## src/rtl/uart_tx_mmio_pkg.sv

```systemverilog
// Shared types and register map for the memory-mapped UART transmitter.
package uart_tx_mmio_pkg;

    typedef enum logic [2:0] {
        UART_IDLE,
        UART_START,
        UART_DATA,
        UART_PARITY,
        UART_STOP
    } uart_state_t;

    localparam logic [31:0] UART_TXDATA_OFFSET = 32'd0;
    localparam logic [31:0] UART_STATUS_OFFSET = 32'd4;

    localparam int STATUS_FULL_BIT   = 0;
    localparam int STATUS_EMPTY_BIT  = 1;
    localparam int STATUS_BUSY_BIT   = 2;
    localparam int STATUS_OVF_BIT    = 3;
    localparam int STATUS_COUNT_LSB  = 4;
    localparam int STATUS_PARITY_BIT = 8;

    // The STATUS count field is only 4 bits wide, so deep FIFOs report 15.
    function automatic logic [3:0] sat_count4(input logic [31:0] c);
        return (c > 32'd15) ? 4'hF : c[3:0];
    endfunction

endpackage

```

## src/rtl/uart_tx_mmio_sync_fifo.sv

```systemverilog
// Reusable synchronous FIFO with wrap-bit full/empty detection and first-word fall-through read.
module sync_fifo #(
    parameter int WIDTH = 8,
    parameter int DEPTH = 8
) (
    input  logic                     clk,
    input  logic                     reset,
    input  logic                     push,
    input  logic                     pop,
    input  logic [WIDTH-1:0]         wdata,
    output logic [WIDTH-1:0]         rdata,
    output logic                     full,
    output logic                     empty,
    output logic [$clog2(DEPTH):0]   count
);
    localparam int AW = $clog2(DEPTH);

    logic [WIDTH-1:0] mem [DEPTH];
    logic [AW:0]      wr_ptr;
    logic [AW:0]      rd_ptr;
    logic             do_push;
    logic             do_pop;

    assign do_pop  = pop && !empty;
    // A full FIFO still accepts a push when an entry leaves on the same edge.
    assign do_push = push && (!full || do_pop);

    // NOTE: sequential state uses non-blocking assignments so every flop samples pre-edge values.
    always_ff @(posedge clk or posedge reset) begin
        if (reset) begin
            wr_ptr <= '0;
            rd_ptr <= '0;
        end else begin
            if (do_push) wr_ptr <= wr_ptr + {{AW{1'b0}}, 1'b1};
            if (do_pop)  rd_ptr <= rd_ptr + {{AW{1'b0}}, 1'b1};
        end
    end

    // NOTE: storage is deliberately not reset; the pointers alone define which entries are valid.
    always_ff @(posedge clk) begin
        if (do_push) mem[wr_ptr[AW-1:0]] <= wdata;
    end

    assign rdata = mem[rd_ptr[AW-1:0]];
    assign empty = (wr_ptr == rd_ptr);
    assign full  = (wr_ptr[AW] != rd_ptr[AW]) && (wr_ptr[AW-1:0] == rd_ptr[AW-1:0]);
    assign count = wr_ptr - rd_ptr;

endmodule

```

## src/rtl/uart_tx_mmio.sv

```systemverilog
// Memory-mapped UART transmitter: TXDATA/STATUS decode, byte FIFO and 8N1 frame FSM.
// Define UART_TX_PARITY_EN to insert an even-parity bit between data and stop.
module uart_tx_mmio
    import uart_tx_mmio_pkg::*;
#(
    parameter logic [31:0] BASE_ADDR    = 32'h0000_1000,
    parameter int          CLKS_PER_BIT = 16,
    parameter int          FIFO_DEPTH   = 8
) (
    input  logic        clk,
    input  logic        reset,
    input  logic [31:0] addr,
    input  logic [31:0] wdata,
    input  logic [3:0]  we,
    output logic        hit,
    output logic [31:0] rdata,
    output logic        tx,
    output logic        busy
);
    localparam int              CW      = $clog2(CLKS_PER_BIT);
    localparam int              FCW     = $clog2(FIFO_DEPTH) + 1;
    localparam logic [CW-1:0]   CNT_MAX = CW'(CLKS_PER_BIT - 1);

    uart_state_t    state, next_state;
    logic [CW-1:0]  cnt;
    logic [7:0]     shift;
    logic [2:0]     bit_idx;
    logic           overflow;
    logic           tx_push, stat_wr, ovf_clr;
    logic           fifo_pop, fifo_full, fifo_empty;
    logic [7:0]     fifo_rdata;
    logic [FCW-1:0] fifo_count;
    logic [31:0]    status;
    logic           unused_bits;
`ifdef UART_TX_PARITY_EN
    logic           parity_bit;
`endif

    assign tx_push     = we[0] && (addr == BASE_ADDR + UART_TXDATA_OFFSET);
    assign stat_wr     = we[0] && (addr == BASE_ADDR + UART_STATUS_OFFSET);
    assign ovf_clr     = stat_wr && wdata[STATUS_OVF_BIT];
    assign unused_bits = ^{we[3:1], wdata[31:8]};

    sync_fifo #(.WIDTH(8), .DEPTH(FIFO_DEPTH)) u_fifo (
        .clk   (clk),
        .reset (reset),
        .push  (tx_push),
        .pop   (fifo_pop),
        .wdata (wdata[7:0]),
        .rdata (fifo_rdata),
        .full  (fifo_full),
        .empty (fifo_empty),
        .count (fifo_count)
    );

    // A dropped byte wins over a clear on the same edge so the loss is never hidden.
    always_ff @(posedge clk or posedge reset) begin
        if (reset)                                    overflow <= 1'b0;
        else if (tx_push && fifo_full && !fifo_pop)   overflow <= 1'b1;
        else if (ovf_clr)                             overflow <= 1'b0;
    end

    always_ff @(posedge clk or posedge reset) begin
        if (reset) state <= UART_IDLE;
        else       state <= next_state;
    end

    // NOTE: next_state gets a default before the case so no path leaves it unassigned (no latch).
    always_comb begin
        next_state = state;
        case (state)
            UART_IDLE:   if (!fifo_empty) next_state = UART_START;
            UART_START:  if (cnt == '0) next_state = UART_DATA;
            UART_DATA:
                if (cnt == '0 && bit_idx == 3'd7)
`ifdef UART_TX_PARITY_EN
                    next_state = UART_PARITY;
`else
                    next_state = UART_STOP;
`endif
            UART_PARITY: if (cnt == '0) next_state = UART_STOP;
            UART_STOP:   if (cnt == '0) next_state = fifo_empty ? UART_IDLE : UART_START;
            default:     next_state = UART_IDLE;
        endcase
    end

    // Bytes leave the FIFO only on entry to START, whether from IDLE or back-to-back from STOP.
    assign fifo_pop = (next_state == UART_START) && (state != UART_START);

    always_ff @(posedge clk or posedge reset) begin
        if (reset) begin
            cnt     <= '0;
            shift   <= '0;
            bit_idx <= '0;
`ifdef UART_TX_PARITY_EN
            parity_bit <= 1'b0;
`endif
        end else if (fifo_pop) begin
            shift <= fifo_rdata;
            cnt   <= CNT_MAX;
`ifdef UART_TX_PARITY_EN
            parity_bit <= ^fifo_rdata;
`endif
        end else if (state != UART_IDLE) begin
            cnt <= (cnt == '0) ? CNT_MAX : cnt - 1'b1;
            if (state == UART_START && cnt == '0) bit_idx <= '0;
            if (state == UART_DATA && cnt == '0) begin
                shift   <= shift >> 1;
                bit_idx <= bit_idx + 1'b1;
            end
        end
    end

    always_comb begin
        tx = 1'b1;
        case (state)
            UART_START:  tx = 1'b0;
            UART_DATA:   tx = shift[0];
`ifdef UART_TX_PARITY_EN
            UART_PARITY: tx = parity_bit;
`endif
            default:     tx = 1'b1;
        endcase
    end

    assign busy = (state != UART_IDLE) || !fifo_empty;
    assign hit  = (addr[31:3] == BASE_ADDR[31:3]);

    always_comb begin
        status                                 = '0;
        status[STATUS_FULL_BIT]                = fifo_full;
        status[STATUS_EMPTY_BIT]               = fifo_empty;
        status[STATUS_BUSY_BIT]                = busy;
        status[STATUS_OVF_BIT]                 = overflow;
        status[STATUS_COUNT_LSB +: 4]          = sat_count4(32'(fifo_count));
`ifdef UART_TX_PARITY_EN
        status[STATUS_PARITY_BIT]              = 1'b1;
`endif
    end

    assign rdata = (hit && addr[2:0] == UART_STATUS_OFFSET[2:0]) ? status : 32'd0;

endmodule

```

## config.mk

```make
export PLATFORM = ihp-sg13g2
export DESIGN_NAME = uart_tx_mmio
export DESIGN_NICKNAME = d
export VERILOG_FILES = /design/src/rtl/uart_tx_mmio_pkg.sv /design/src/rtl/uart_tx_mmio_sync_fifo.sv /design/src/rtl/uart_tx_mmio.sv
export SDC_FILE = /design/constraint.sdc
export NUM_CORES = 1
export LEC_CHECK = 0
export ABC_AREA = 1
export BUFFER_PORTS_ARGS = -buffer_cell sg13g2_buf_2
export CAP_MARGIN = 20
export CORE_MARGIN = 20
export CORE_UTILIZATION = 35
export CTS_CLUSTER_SIZE = 7
export DETAILED_ROUTE_END_ITERATION = 16
export RECOVER_POWER = 100
export SLEW_MARGIN = 20
export SYNTH_ARGS = -nofsm -noshare
export SYNTH_HDL_FRONTEND = slang
export SYNTH_SLANG_ARGS = --single-unit
```

## constraint.sdc

```tcl
create_clock -name clk -period 1.2 [get_ports clk]
set_clock_uncertainty 0.15 [all_clocks]
set_input_delay 0 -clock clk [delete_from_list [all_inputs] [get_ports clk]]
set_output_delay 0 -clock clk [all_outputs]
set_load 0.02 [all_outputs]
```

## Word-level counts from Yosys, hierarchy flattened

Memory sizes are Yosys's and may differ from the RTL's.
Cells that the tools add are included.

| cells by class | value |
|---|---|
| add/subtract/negate cells | 5 |
| equality and inequality tests | 14 |
| multiplexer cells | 21 |
| bitwise gates (word level) | 1 |
| reduce and logical (&&, ||, !) cells | 27 |

Operator list:

| cell | count |
|---|---|
| $eq 32x13->1 const B | 2 |
| $mux 8 | 4 |
| $eq 29x10->1 const B | 1 |
| $mux 3 | 7 |
| $pmux 3 s5 | 1 |
| $logic_and 1x1->1 | 13 |
| $mux 4 | 3 |
| $eq 3x3->1 const B | 3 |
| $add 4x1->4 const B | 2 |
| $reduce_bool 2->1 | 4 |
| $eq 3x1->1 const B | 2 |
| $eq 3x2->1 const B | 2 |
| $mux 1 | 5 |
| $eq 4x4->1 | 1 |
| $logic_not 4->1 | 1 |
| $sub 4x1->4 const B | 1 |
| $sub 4x4->4 | 1 |
| $add 3x1->3 const B | 1 |
| $eq 3x3->1 | 1 |
| $logic_not 1->1 | 3 |
| $logic_not 3->1 | 1 |
| $ne 3x1->1 const B | 1 |
| $reduce_and 3->1 | 1 |
| $reduce_bool 3->1 | 1 |
| 5 further kinds | 6 |

| word-level totals | value |
|---|---|
| register bits after elaboration | 27 |
| RAM bits | 64 |
| input bits | 70 |
| output and inout port bits | 35 |
| logic and storage cells | 76 |
| memories kept | 1 |

Memory list:

| name | depth | bits a word | rd ports | clocked after Yosys merged registers in | wr ports | RTL line | source |
|---|---|---|---|---|---|---|---|
| u_fifo.mem | 8 | 8 | 1 | 0 | 1 | uart_tx_mmio_sync_fifo.sv:18 | `logic [WIDTH-1:0] mem [DEPTH];` |

## Logic depth before layout (Yosys ltp)

Gate-level depths: netlist (run 1).

| logic depth | value |
|---|---|
| word-level depth | 11 |
| depth in mapped cells | 11 |
| depth with buffers taken out | 11 |

## Hierarchy

Synthesis (run 1) repeated with hierarchy kept, for this count alone.

| second synthesis, totals | value |
|---|---|
| cell total of the unflattened synthesis | 623 |
| area, all modules | 9,289.2 um2 |

By module, submodules not included:

| module | instances | cells an instance | area an instance (um2) | seq. area each (um2) |
|---|---|---|---|---|
| sync_fifo | 1 | 422 | 6,805.5 | 3,527.2 |
| uart_tx_mmio | 1 | 201 | 2,483.6 | 930.8 |

## Least setup slack after synthesis (run 1)

No wires, ideal clock.

| timing path | value |
|---|---|
| kind | reg-to-reg |
| start point | register u_fifo.rd_ptr[1] |
| end point | memory u_fifo.mem[2][0] |
| library setup time | 119 ps |
| arrival | 1,049 ps |
| data required time | 931 ps |
| path slack | -118 ps |
| stages on the path, launching flop included | 12 |
| path buffers | 3 |
| clock period less this slack | 1,318 ps |
| path through | dfrbpq_1 -> buf_8 -> xnor2_1 -> nand2_2 -> nor2_2 -> nand3_1 -> nand3_1 -> nor2b_1 -> buf_4 -> buf_8 -> nand3_1 -> nand2_1 |

| between the ends | value |
|---|---|
| longest elaborated chain between the ends | 11 |
| elaborated cells between the ends (all ways) | 16 |
| those cells by class | 3 x eq/ne; 6 x mux; 7 x reduce/logical |

RTL lines:

| element | RTL line | source |
|---|---|---|
| start, declared | uart_tx_mmio_sync_fifo.sv:20 | `logic [AW:0] rd_ptr;` |
| start signal, assigned | uart_tx_mmio_sync_fifo.sv:35 | `if (do_pop) rd_ptr <= rd_ptr + {{AW{1'b0}}, 1'b1};` |
| $eq 4x4->1 | uart_tx_mmio_sync_fifo.sv:45 | `assign empty = (wr_ptr == rd_ptr);` |
| $mux 1 | uart_tx_mmio.sv:82 | `UART_STOP: if (cnt == '0) next_state = fifo_empty ? UART_IDLE : UART_START;` |
| $mux 3 | uart_tx_mmio.sv:82 |  |
| $pmux 3 s5 | uart_tx_mmio.sv:71 | `case (state)` |
| $eq 3x1->1 | uart_tx_mmio.sv:88 | `assign fifo_pop = (next_state == UART_START) && (state != UART_START);` |
| $logic_and 1x1->1 | uart_tx_mmio.sv:88 |  |
| $logic_and 1x1->1 | uart_tx_mmio_sync_fifo.sv:24 | `assign do_pop = pop && !empty;` |
| $logic_or 1x1->1 * | uart_tx_mmio_sync_fifo.sv:26 | `assign do_push = push && (!full \|\| do_pop);` |
| $logic_and 1x1->1 * | uart_tx_mmio_sync_fifo.sv:26 |  |
| $mux 1 * | uart_tx_mmio_sync_fifo.sv:41 | `if (do_push) mem[wr_ptr[AW-1:0]] <= wdata;` |
| $mux 1 (not written as such) * | uart_tx_mmio_sync_fifo.sv:41 |  |
| end, declared | uart_tx_mmio_sync_fifo.sv:18 |  |

Mark *: on every way between the ends. The rest lies on a longest branch, timed or not.

## Final worst setup path (run 1)

| timing path | value |
|---|---|
| start point | register u_fifo.wr_ptr[1] |
| end point | register shift[5] |

| between the ends | value |
|---|---|
| longest elaborated chain between the ends | 8 |
| elaborated cells between the ends (all ways) | 11 |
| those cells by class | 2 x eq/ne; 5 x mux; 4 x reduce/logical |

RTL lines:

| element | RTL line | source |
|---|---|---|
| start, declared | uart_tx_mmio_sync_fifo.sv:19 | `logic [AW:0] wr_ptr;` |
| start signal, assigned | uart_tx_mmio_sync_fifo.sv:34 | `if (do_push) wr_ptr <= wr_ptr + {{AW{1'b0}}, 1'b1};` |
| $eq 4x4->1 * | uart_tx_mmio_sync_fifo.sv:45 |  |
| $mux 1 | uart_tx_mmio.sv:82 |  |
| $mux 3 | uart_tx_mmio.sv:82 |  |
| $pmux 3 s5 * | uart_tx_mmio.sv:71 |  |
| $eq 3x1->1 * | uart_tx_mmio.sv:88 |  |
| $logic_and 1x1->1 * | uart_tx_mmio.sv:88 |  |
| $reduce_bool 2->1 (no line) | -- |  |
| $reduce_and 2->1 (no line) | -- |  |
| end signal, assigned | uart_tx_mmio.sv:99 | `shift <= fifo_rdata;` |
| end signal, assigned | uart_tx_mmio.sv:108 | `shift <= shift >> 1;` |
| end, declared | uart_tx_mmio.sv:26 | `logic [7:0] shift;` |

Marked as above.
A chain may end at the register's enable or synchronous reset.

==> flow_summary.ini, run 1 <==
[clocking]
cts_tree = done
cts_htree_levels = 4
cts_buffers = 17
clkTransAtPathRegs_ns = 0.03
cts_root_buf = buf_8
clk_path_buf_depth = 2
clkSinkCount = 91
clk_latency_ns = 0.29

[detailed_routing]
vias = 4600
metal2_length_um = 10400
via_per_inst = 5.16
postRouteAntennaNets = 0
wl_metal4_um = 639
wl_metal3_um = 8060
routed_wl_um = 19100
drtPass1Iterations = 4
wl_per_cell_um = 21.4
route.detailed.drc = 0
drtIter0Drc = 206

[sta]
min_period_ns = 1.41
fanout_violations = 1
final_hold_viol_count = 0
fin_hold_ws_ns = 0.0100
worst_pin_slew_ns = 0.238
finalCritPeriodShare_pct = 117
rsz0062_at_grt = yes
relSlewSlack_pct = 90.5
tns_ns = -13.68
maxSlewViolCount = 0
fin_ws_ns = -0.208
fmax_ghz = 0.710
finalSetupViolCount = 90

[worst_hold_path]
holdPathStages = 7
min_from = addr[2]
min_to = u_fifo.wr_ptr[0]
hp-class = input pin to flop

[finish]
final_nets = 958
areaGrowthSynthToFinish_pct = 42.4
utilization_pct = 51.1
drive_gt1_share_pct = 25.9
diodes = 0

[floorplan]
initial_core_util_pct = 35.9
dieArea_um2 = 39400
die_y_um = 198
nWellTaps = 0
core_area_um2 = 24500
rows = 41
io_pins = 105
die_w_um = 198

[place]
io_buffers = 53
hpwl_um = 14200
gp_congestion = 0.508
dp_slack_ns = -0.218

[synthesis]
synth_top_area_share_pct = 50.7
ys.flop_type = dfrbpq_1
synth_area_leaders = dfrbpq_1 51%, nand2_1 10%, o21ai_1 6.4%, nand3_1 5.5%, nand2b_1 3.4%
synth_seq_cells = 91
netlist_top_cells_count = 121 x nand2_1, 91 x dfrbpq_1, 62 x o21ai_1
synth_cells = 592
synth_top_area_cell = dfrbpq_1
avgSynthCellArea_um2 = 14.8
ys_seq_area_share_pct = 50.7
synth_most_common_cell = nand2_1
ys_types = 31
synth_area_um2 = 8790
yosysWarnings = 1

[worst_setup_path]
startpoint = u_fifo.wr_ptr[1]
critPathArrivalTime_ns = 1.43
cp-end-kind = flop
path_max_fanout = 6
r2r_end = shift[5]
r2r_slack_ns = -0.21
cp-start-kind = flop
reg2reg_depth = 12
r2r_start = u_fifo.wr_ptr[1]
worst-setup-path-type = flop to flop
critPathRequiredTime_ns = 1.22

[run_status]
violations = fanout limit, setup timing
status = finished with violations

[grt]
grt_max_degree = 17
grtUsageTotal_pct = 6.45
grt_pass1_wl_um = 29300
antenna_found_initial = 0
grt_pass1_vias = 4615
grt_overflow = 0

[pwr]
power_density_nw_per_um2 = 577
vdd_drop_max_mv = 18.1
leakagePower_uw = 0.831

[job]
cap_violations = 0
## routing by layer
layer / vias to the layer above / global-route usage (%) / share of wire (%)
Metal5: - / 0 / 0.24
Metal4: 4 / 0 / 3.3
Metal3: 98 / 10.1 / 42
Metal2: 2003 / 16.4 / 54
Metal1: 2495 / - / -
## worst max path at each step
stage / endpoint / slack [ns] / cells after the start
6_report: shift[5] / -0.21 / 12
5_1_grt: u_fifo.mem[4][2] / -0.33 / 10
4_1_cts: rdata[7] / -0.20 / 8
3_5_place_dp: u_fifo.mem[2][1] / -0.22 / 11
3_3_place_gp: u_fifo.mem[0][1] / -0.19 / 10
2_1_floorplan: u_fifo.mem[2][0] / -0.11 / 11
## cells by family after synthesis
logic type,Yosys count,share of synthesized area (%)
AND/OR/NAND/NOR,301,28.6
AO/OA/AOI/OAI,97,10.5
flip-flops,91,50.7
buffers and inverters,91,8.30
XOR/XNOR,10,1.65
other,2,0.165
## power by group
group          switching [uW]  internal [uW]
clock network             937           2000
registers         0.000000893           4070
logic                     126           80.3
total                    1060           6150
## area by class of cell
| class | instances | area [um2] |
|---|---|---|
| Inverter | 43 | 259 |
| Multi-Input combinational cell | 408 | 3830 |
| Clock buffer | 17 | 749 |
| Sequential cell | 91 | 4470 |
| Fill cell | 1399 | 12000 |
| Tie cell | 88 | 639 |
| Clock inverter | 5 | 27.2 |
| Timing Repair Buffer | 239 | 2530 |
## registers in the layout, indices dropped and copies added (netlist names)
register,cells
shift,8
cnt,4
u_fifo.wr_ptr,4
u_fifo.rd_ptr,4
u_fifo.mem,64
state,3
bit_idx,3
overflow,1
## per-stage QoR
stage	cells	instance area, um2	power [uW]
after floorplan	678	9480	4200
after global routing	891	12500	7390
final	891	12500	7220
after CTS	882	12100	7250
after detailed placement	813	10600	4270
after global placement	813	10600	4270
## critical path: stages, from the launching register on
cell and delay [ns]:
dfrbpq_1 0.19, xnor2_1 0.13, nand2_2 0.08, nor2_2 0.08
buf_1 0.09, nand2_2 0.05, buf_2 0.08, nand2_2 0.08
buf_2 0.11, nand2_2 0.09, buf_2 0.10, nor2_2 0.04
nor3_1 0.04
## cell usage in the layout, fill, tap and decap left out, types with 5 or more instances in the layout
master | netlist | routed
buf_8 | 7 | 26
dlygate4sd3_1 | 0 | 11
dfrbpq_2 | 0 | 6
tiehi | 1 | 64
a221oi_1 | 5 | 5
inv_1 | 41 | 38
inv_2 | 2 | 8
nand3_1 | 53 | 53
buf_1 | 34 | 116
a21oi_1 | 23 | 20
xnor2_1 | 8 | 8
dfrbpq_1 | 91 | 85
o21ai_1 | 62 | 62
nor2_2 | 9 | 23
nand2_2 | 17 | 49
buf_4 | 3 | 11
tielo | 1 | 24
a22oi_1 | 6 | 6
nor3_1 | 9 | 6
nand2b_1 | 33 | 33
nand2_1 | 121 | 89
nor2_1 | 40 | 26
buf_16 | 0 | 18
buf_2 | 4 | 74
## timing repair
| item | in CTS | in global routing |
|---|---|---|
| setup buffers | 36 | 20 |
| setup endpoints to repair | 92 | 99 |
| gates resized for setup | 64 | 69 |
| pin swaps | 33 | 37 |
| cloned | 0 | 0 |
| hold buffers | 11 | 0 |
| hold endpoints to repair | 70 | 0 |
Power figures use the tool's default switching activity.
==> run 2, diff against run 1 <==
--- a/config.mk
+++ b/config.mk
@@ -5,7 +5,6 @@
 export SDC_FILE = /design/constraint.sdc
 export NUM_CORES = 1
 export LEC_CHECK = 0
-export ABC_AREA = 1
 export BUFFER_PORTS_ARGS = -buffer_cell sg13g2_buf_2
 export CAP_MARGIN = 20
 export CORE_MARGIN = 20
@@ -13,7 +12,8 @@
 export CTS_CLUSTER_SIZE = 7
 export DETAILED_ROUTE_END_ITERATION = 16
 export RECOVER_POWER = 100
-export SLEW_MARGIN = 20
+export SLEW_MARGIN = 10
 export SYNTH_ARGS = -nofsm -noshare
 export SYNTH_HDL_FRONTEND = slang
+export SYNTH_HIERARCHICAL = 1
 export SYNTH_SLANG_ARGS = --single-unit
==> run 2 against run 1 <==
  * The run still ends with fanout limit, setup timing unresolved
  * Worst setup slack got worse by 0.28 ns
  * Critical path depth down 2
  * Total power shrank 0.26%
  * Combinational power down 10%
  * Via count is 25% lower
  * Design area fell by 7.8%
  * Sequential power hardly changed
  * Sequential share of layout area is 3.1 points higher
  * Synthesized area decreased by 3.0%
  * Fmax is 17% lower
  * Routed wire length down 12%
  * Die area decreased by 2.4%
  * Critical endpoint is now u_fifo/mem[0][7]
  * Largest cell class unchanged
  * Largest power group unchanged
==> flow_summary.ini, run 2 <==
[worst_setup_path]
r2r_start = u_fifo/wr_ptr[0]
path_max_fanout = 8
r2r_slack_ns = -0.49
cp-end-kind = flop
critPathRequiredTime_ns = 1.23
cp-start-kind = flop
critPathArrivalTime_ns = 1.72
reg2reg_depth = 10
worst-setup-path-type = flop to flop
r2r_end = u_fifo/mem[0][7]

[finish]
final_nets = 683
fill_cells = 1278
drive_gt1_share_pct = 22.9
diodes = 0
final_common_cell = dfrbpq_1
largest_reg_flops = 64
final_cell_mix = 84 x dfrbpq_1, 74 x mux2_1, 64 x tiehi
areaGrowthSynthToFinish_pct = 35.3
fin_area_um2 = 11500

[sta]
rsz0062_at_grt = yes
worst_pin_slew_ns = 0.269
fmax_ghz = 0.591
tns_ns = -37.01
finalSetupViolCount = 93
final_hold_viol_count = 0
finalCritPeriodShare_pct = 141
maxSlewViolCount = 0
min_period_ns = 1.69
fin_ws_ns = -0.491
relSlewSlack_pct = 89.3
fanout_violations = 1

[floorplan]
die_w_um = 196
io_pins = 105
rows = 40
nWellTaps = 0
die_y_um = 196
initial_core_util_pct = 36.2
core_area_um2 = 23500
dieArea_um2 = 38400

[place]
hpwl_um = 12500
placed_cell_area_um2 = 9850
io_buffers = 53
gp_congestion = 0.627

[synthesis]
synth_most_common_cell = dfrbpq_1
synth_cells = 398
synth_top_area_cell = dfrbpq_1
netlist_top_cells_count = 91 x dfrbpq_1, 75 x mux2_1, 31 x buf_1
synth_area_um2 = 8520
ys_types = 36
ys_seq_area_share_pct = 52.3
synth_area_leaders = dfrbpq_1 52%, mux2_1 16%, mux4_1 7.2%, buf_1 2.6%, o21ai_1 2.6%
yosysWarnings = 4
synth_top_area_share_pct = 52.3
avgSynthCellArea_um2 = 21.4
synth_seq_cells = 91
ys.flop_type = dfrbpq_1

[pwr]
vdd_drop_max_mv = 4.61
power_density_nw_per_um2 = 625
leakagePower_uw = 0.842

[grt]
grt_pass1_vias = 3539
grt_max_degree = 17
grt_pass1_wl_um = 24800
grt_overflow = 0
grtUsageTotal_pct = 5.67
antenna_found_initial = 0

[detailed_routing]
via_per_inst = 5.61
route.detailed.drc = 0
wl_per_cell_um = 27.2
vias = 3456
drtPass1Iterations = 4
drtIter0Drc = 138
routed_wl_um = 16800
postRouteAntennaNets = 0

[clocking]
clkTransAtPathRegs_ns = 0.03
clkSinkCount = 91
cts_root_buf = buf_8
clk_latency_ns = 0.30
cts_htree_levels = 4
clk_path_buf_depth = 2
cts_buffers = 17
cts_tree = done

[run_status]
violations = fanout limit, setup timing
status = finished with violations

[worst_hold_path]
min_to = u_fifo/wr_ptr[0]
hp-class = input pin to flop
min_from = addr[12]
holdPathStages = 8

[job]
cap_violations = 0
run 2: repair_timing:
| action | 4_1_cts | 5_1_grt |
|---|---|---|
| pin swaps | 13 | 27 |
| hold endpoints to repair | 80 | 8 |
| gates resized for setup | 40 | 48 |
| setup buffers | 6 | 16 |
| endpoints found under the setup margin | 100 | 99 |
| hold buffers | 10 | 1 |
run 2: worst max path at each step:
stage          cells after the start  slack, ns             start          endpoint
6_report                          10      -0.49  u_fifo/wr_ptr[0]  u_fifo/mem[0][7]
5_1_grt                           10      -0.62  u_fifo/wr_ptr[0]  u_fifo/mem[0][6]
4_1_cts                            9      -0.51  u_fifo/rd_ptr[0]  u_fifo/mem[5][4]
3_5_place_dp                      10      -0.60          addr[18]  u_fifo/mem[0][6]
3_3_place_gp                      10      -0.55          addr[18]  u_fifo/mem[0][4]
2_1_floorplan                     10      -0.81  u_fifo/wr_ptr[1]  u_fifo/mem[1][0]
run 2: kinds of logic (layout without fill, tap and decap cells):
| family | Yosys count | count (layout) | share of synthesized area (%) |
|---|---|---|---|
| DFF | 91 | 91 | 52.3 |
| buffers and inverters | 65 | 197 | 6.41 |
| muxes | 91 | 91 | 23.1 |
| other | 2 | 88 | 0.170 |
| xor gates and xnor gates | 14 | 14 | 2.39 |
| AOI/OAI and AO/OA | 44 | 44 | 5.02 |
| and+or+nand+nor | 91 | 91 | 10.5 |
run 2: stage by stage:
stage | utilization (%) | total power [uW] | setup WS (ns) | hold WS [ns] | cells
5_1_grt | 49.0 | 7380 | -0.616 | 0.0804 | 616
4_1_cts | 46.8 | 7220 | -0.508 | -0.205 | 601
2_1_floorplan | - | 4200 | -0.811 | -0.0811 | 484
6_report | 49.0 | 7200 | -0.491 | 0.0611 | 616
3_5_place_dp | 41.9 | 4260 | -0.601 | 0.0625 | 563
3_3_place_gp | 41.9 | 4250 | -0.552 | 0.0632 | 563
run 2: metal layers:
| layer | vias up | routed length (um) | track usage, % |
|---|---|---|---|
| Metal5 | - | 0 | 0 |
| Metal4 | 0 | 185 | 0 |
| Metal3 | 49 | 7170 | 8.99 |
| Metal2 | 1574 | 9410 | 14.3 |
| Metal1 | 1833 | - | - |
run 2: cell type report:
cell class	instances	area [um2]	area share (%)
flip-flops and latches	91	4470	38.8
multi-input cells	240	3630	31.5
clock buffers	17	749	6.50
inverters	20	116	1.01
tie cells	88	639	5.54
repair buffers	155	1900	16.5
clock inverters	5	27.2	0.236
run 2: worst max-delay path, cell delays in order, from the launching register on:
cell,delay [ns]
dfrbpq_2,0.19
xor2_1,0.12
nor4_2,0.19
or3_1,0.13
a21oi_2,0.05
or2_1,0.12
or4_2,0.24
buf_1,0.09
and4_1,0.09
buf_8,0.10
mux2_1,0.13
run 2: report_power, final:
group	internal [uW]	switching (uW)
registers	4080	2.11
logic	72.4	114
clock network	2010	929
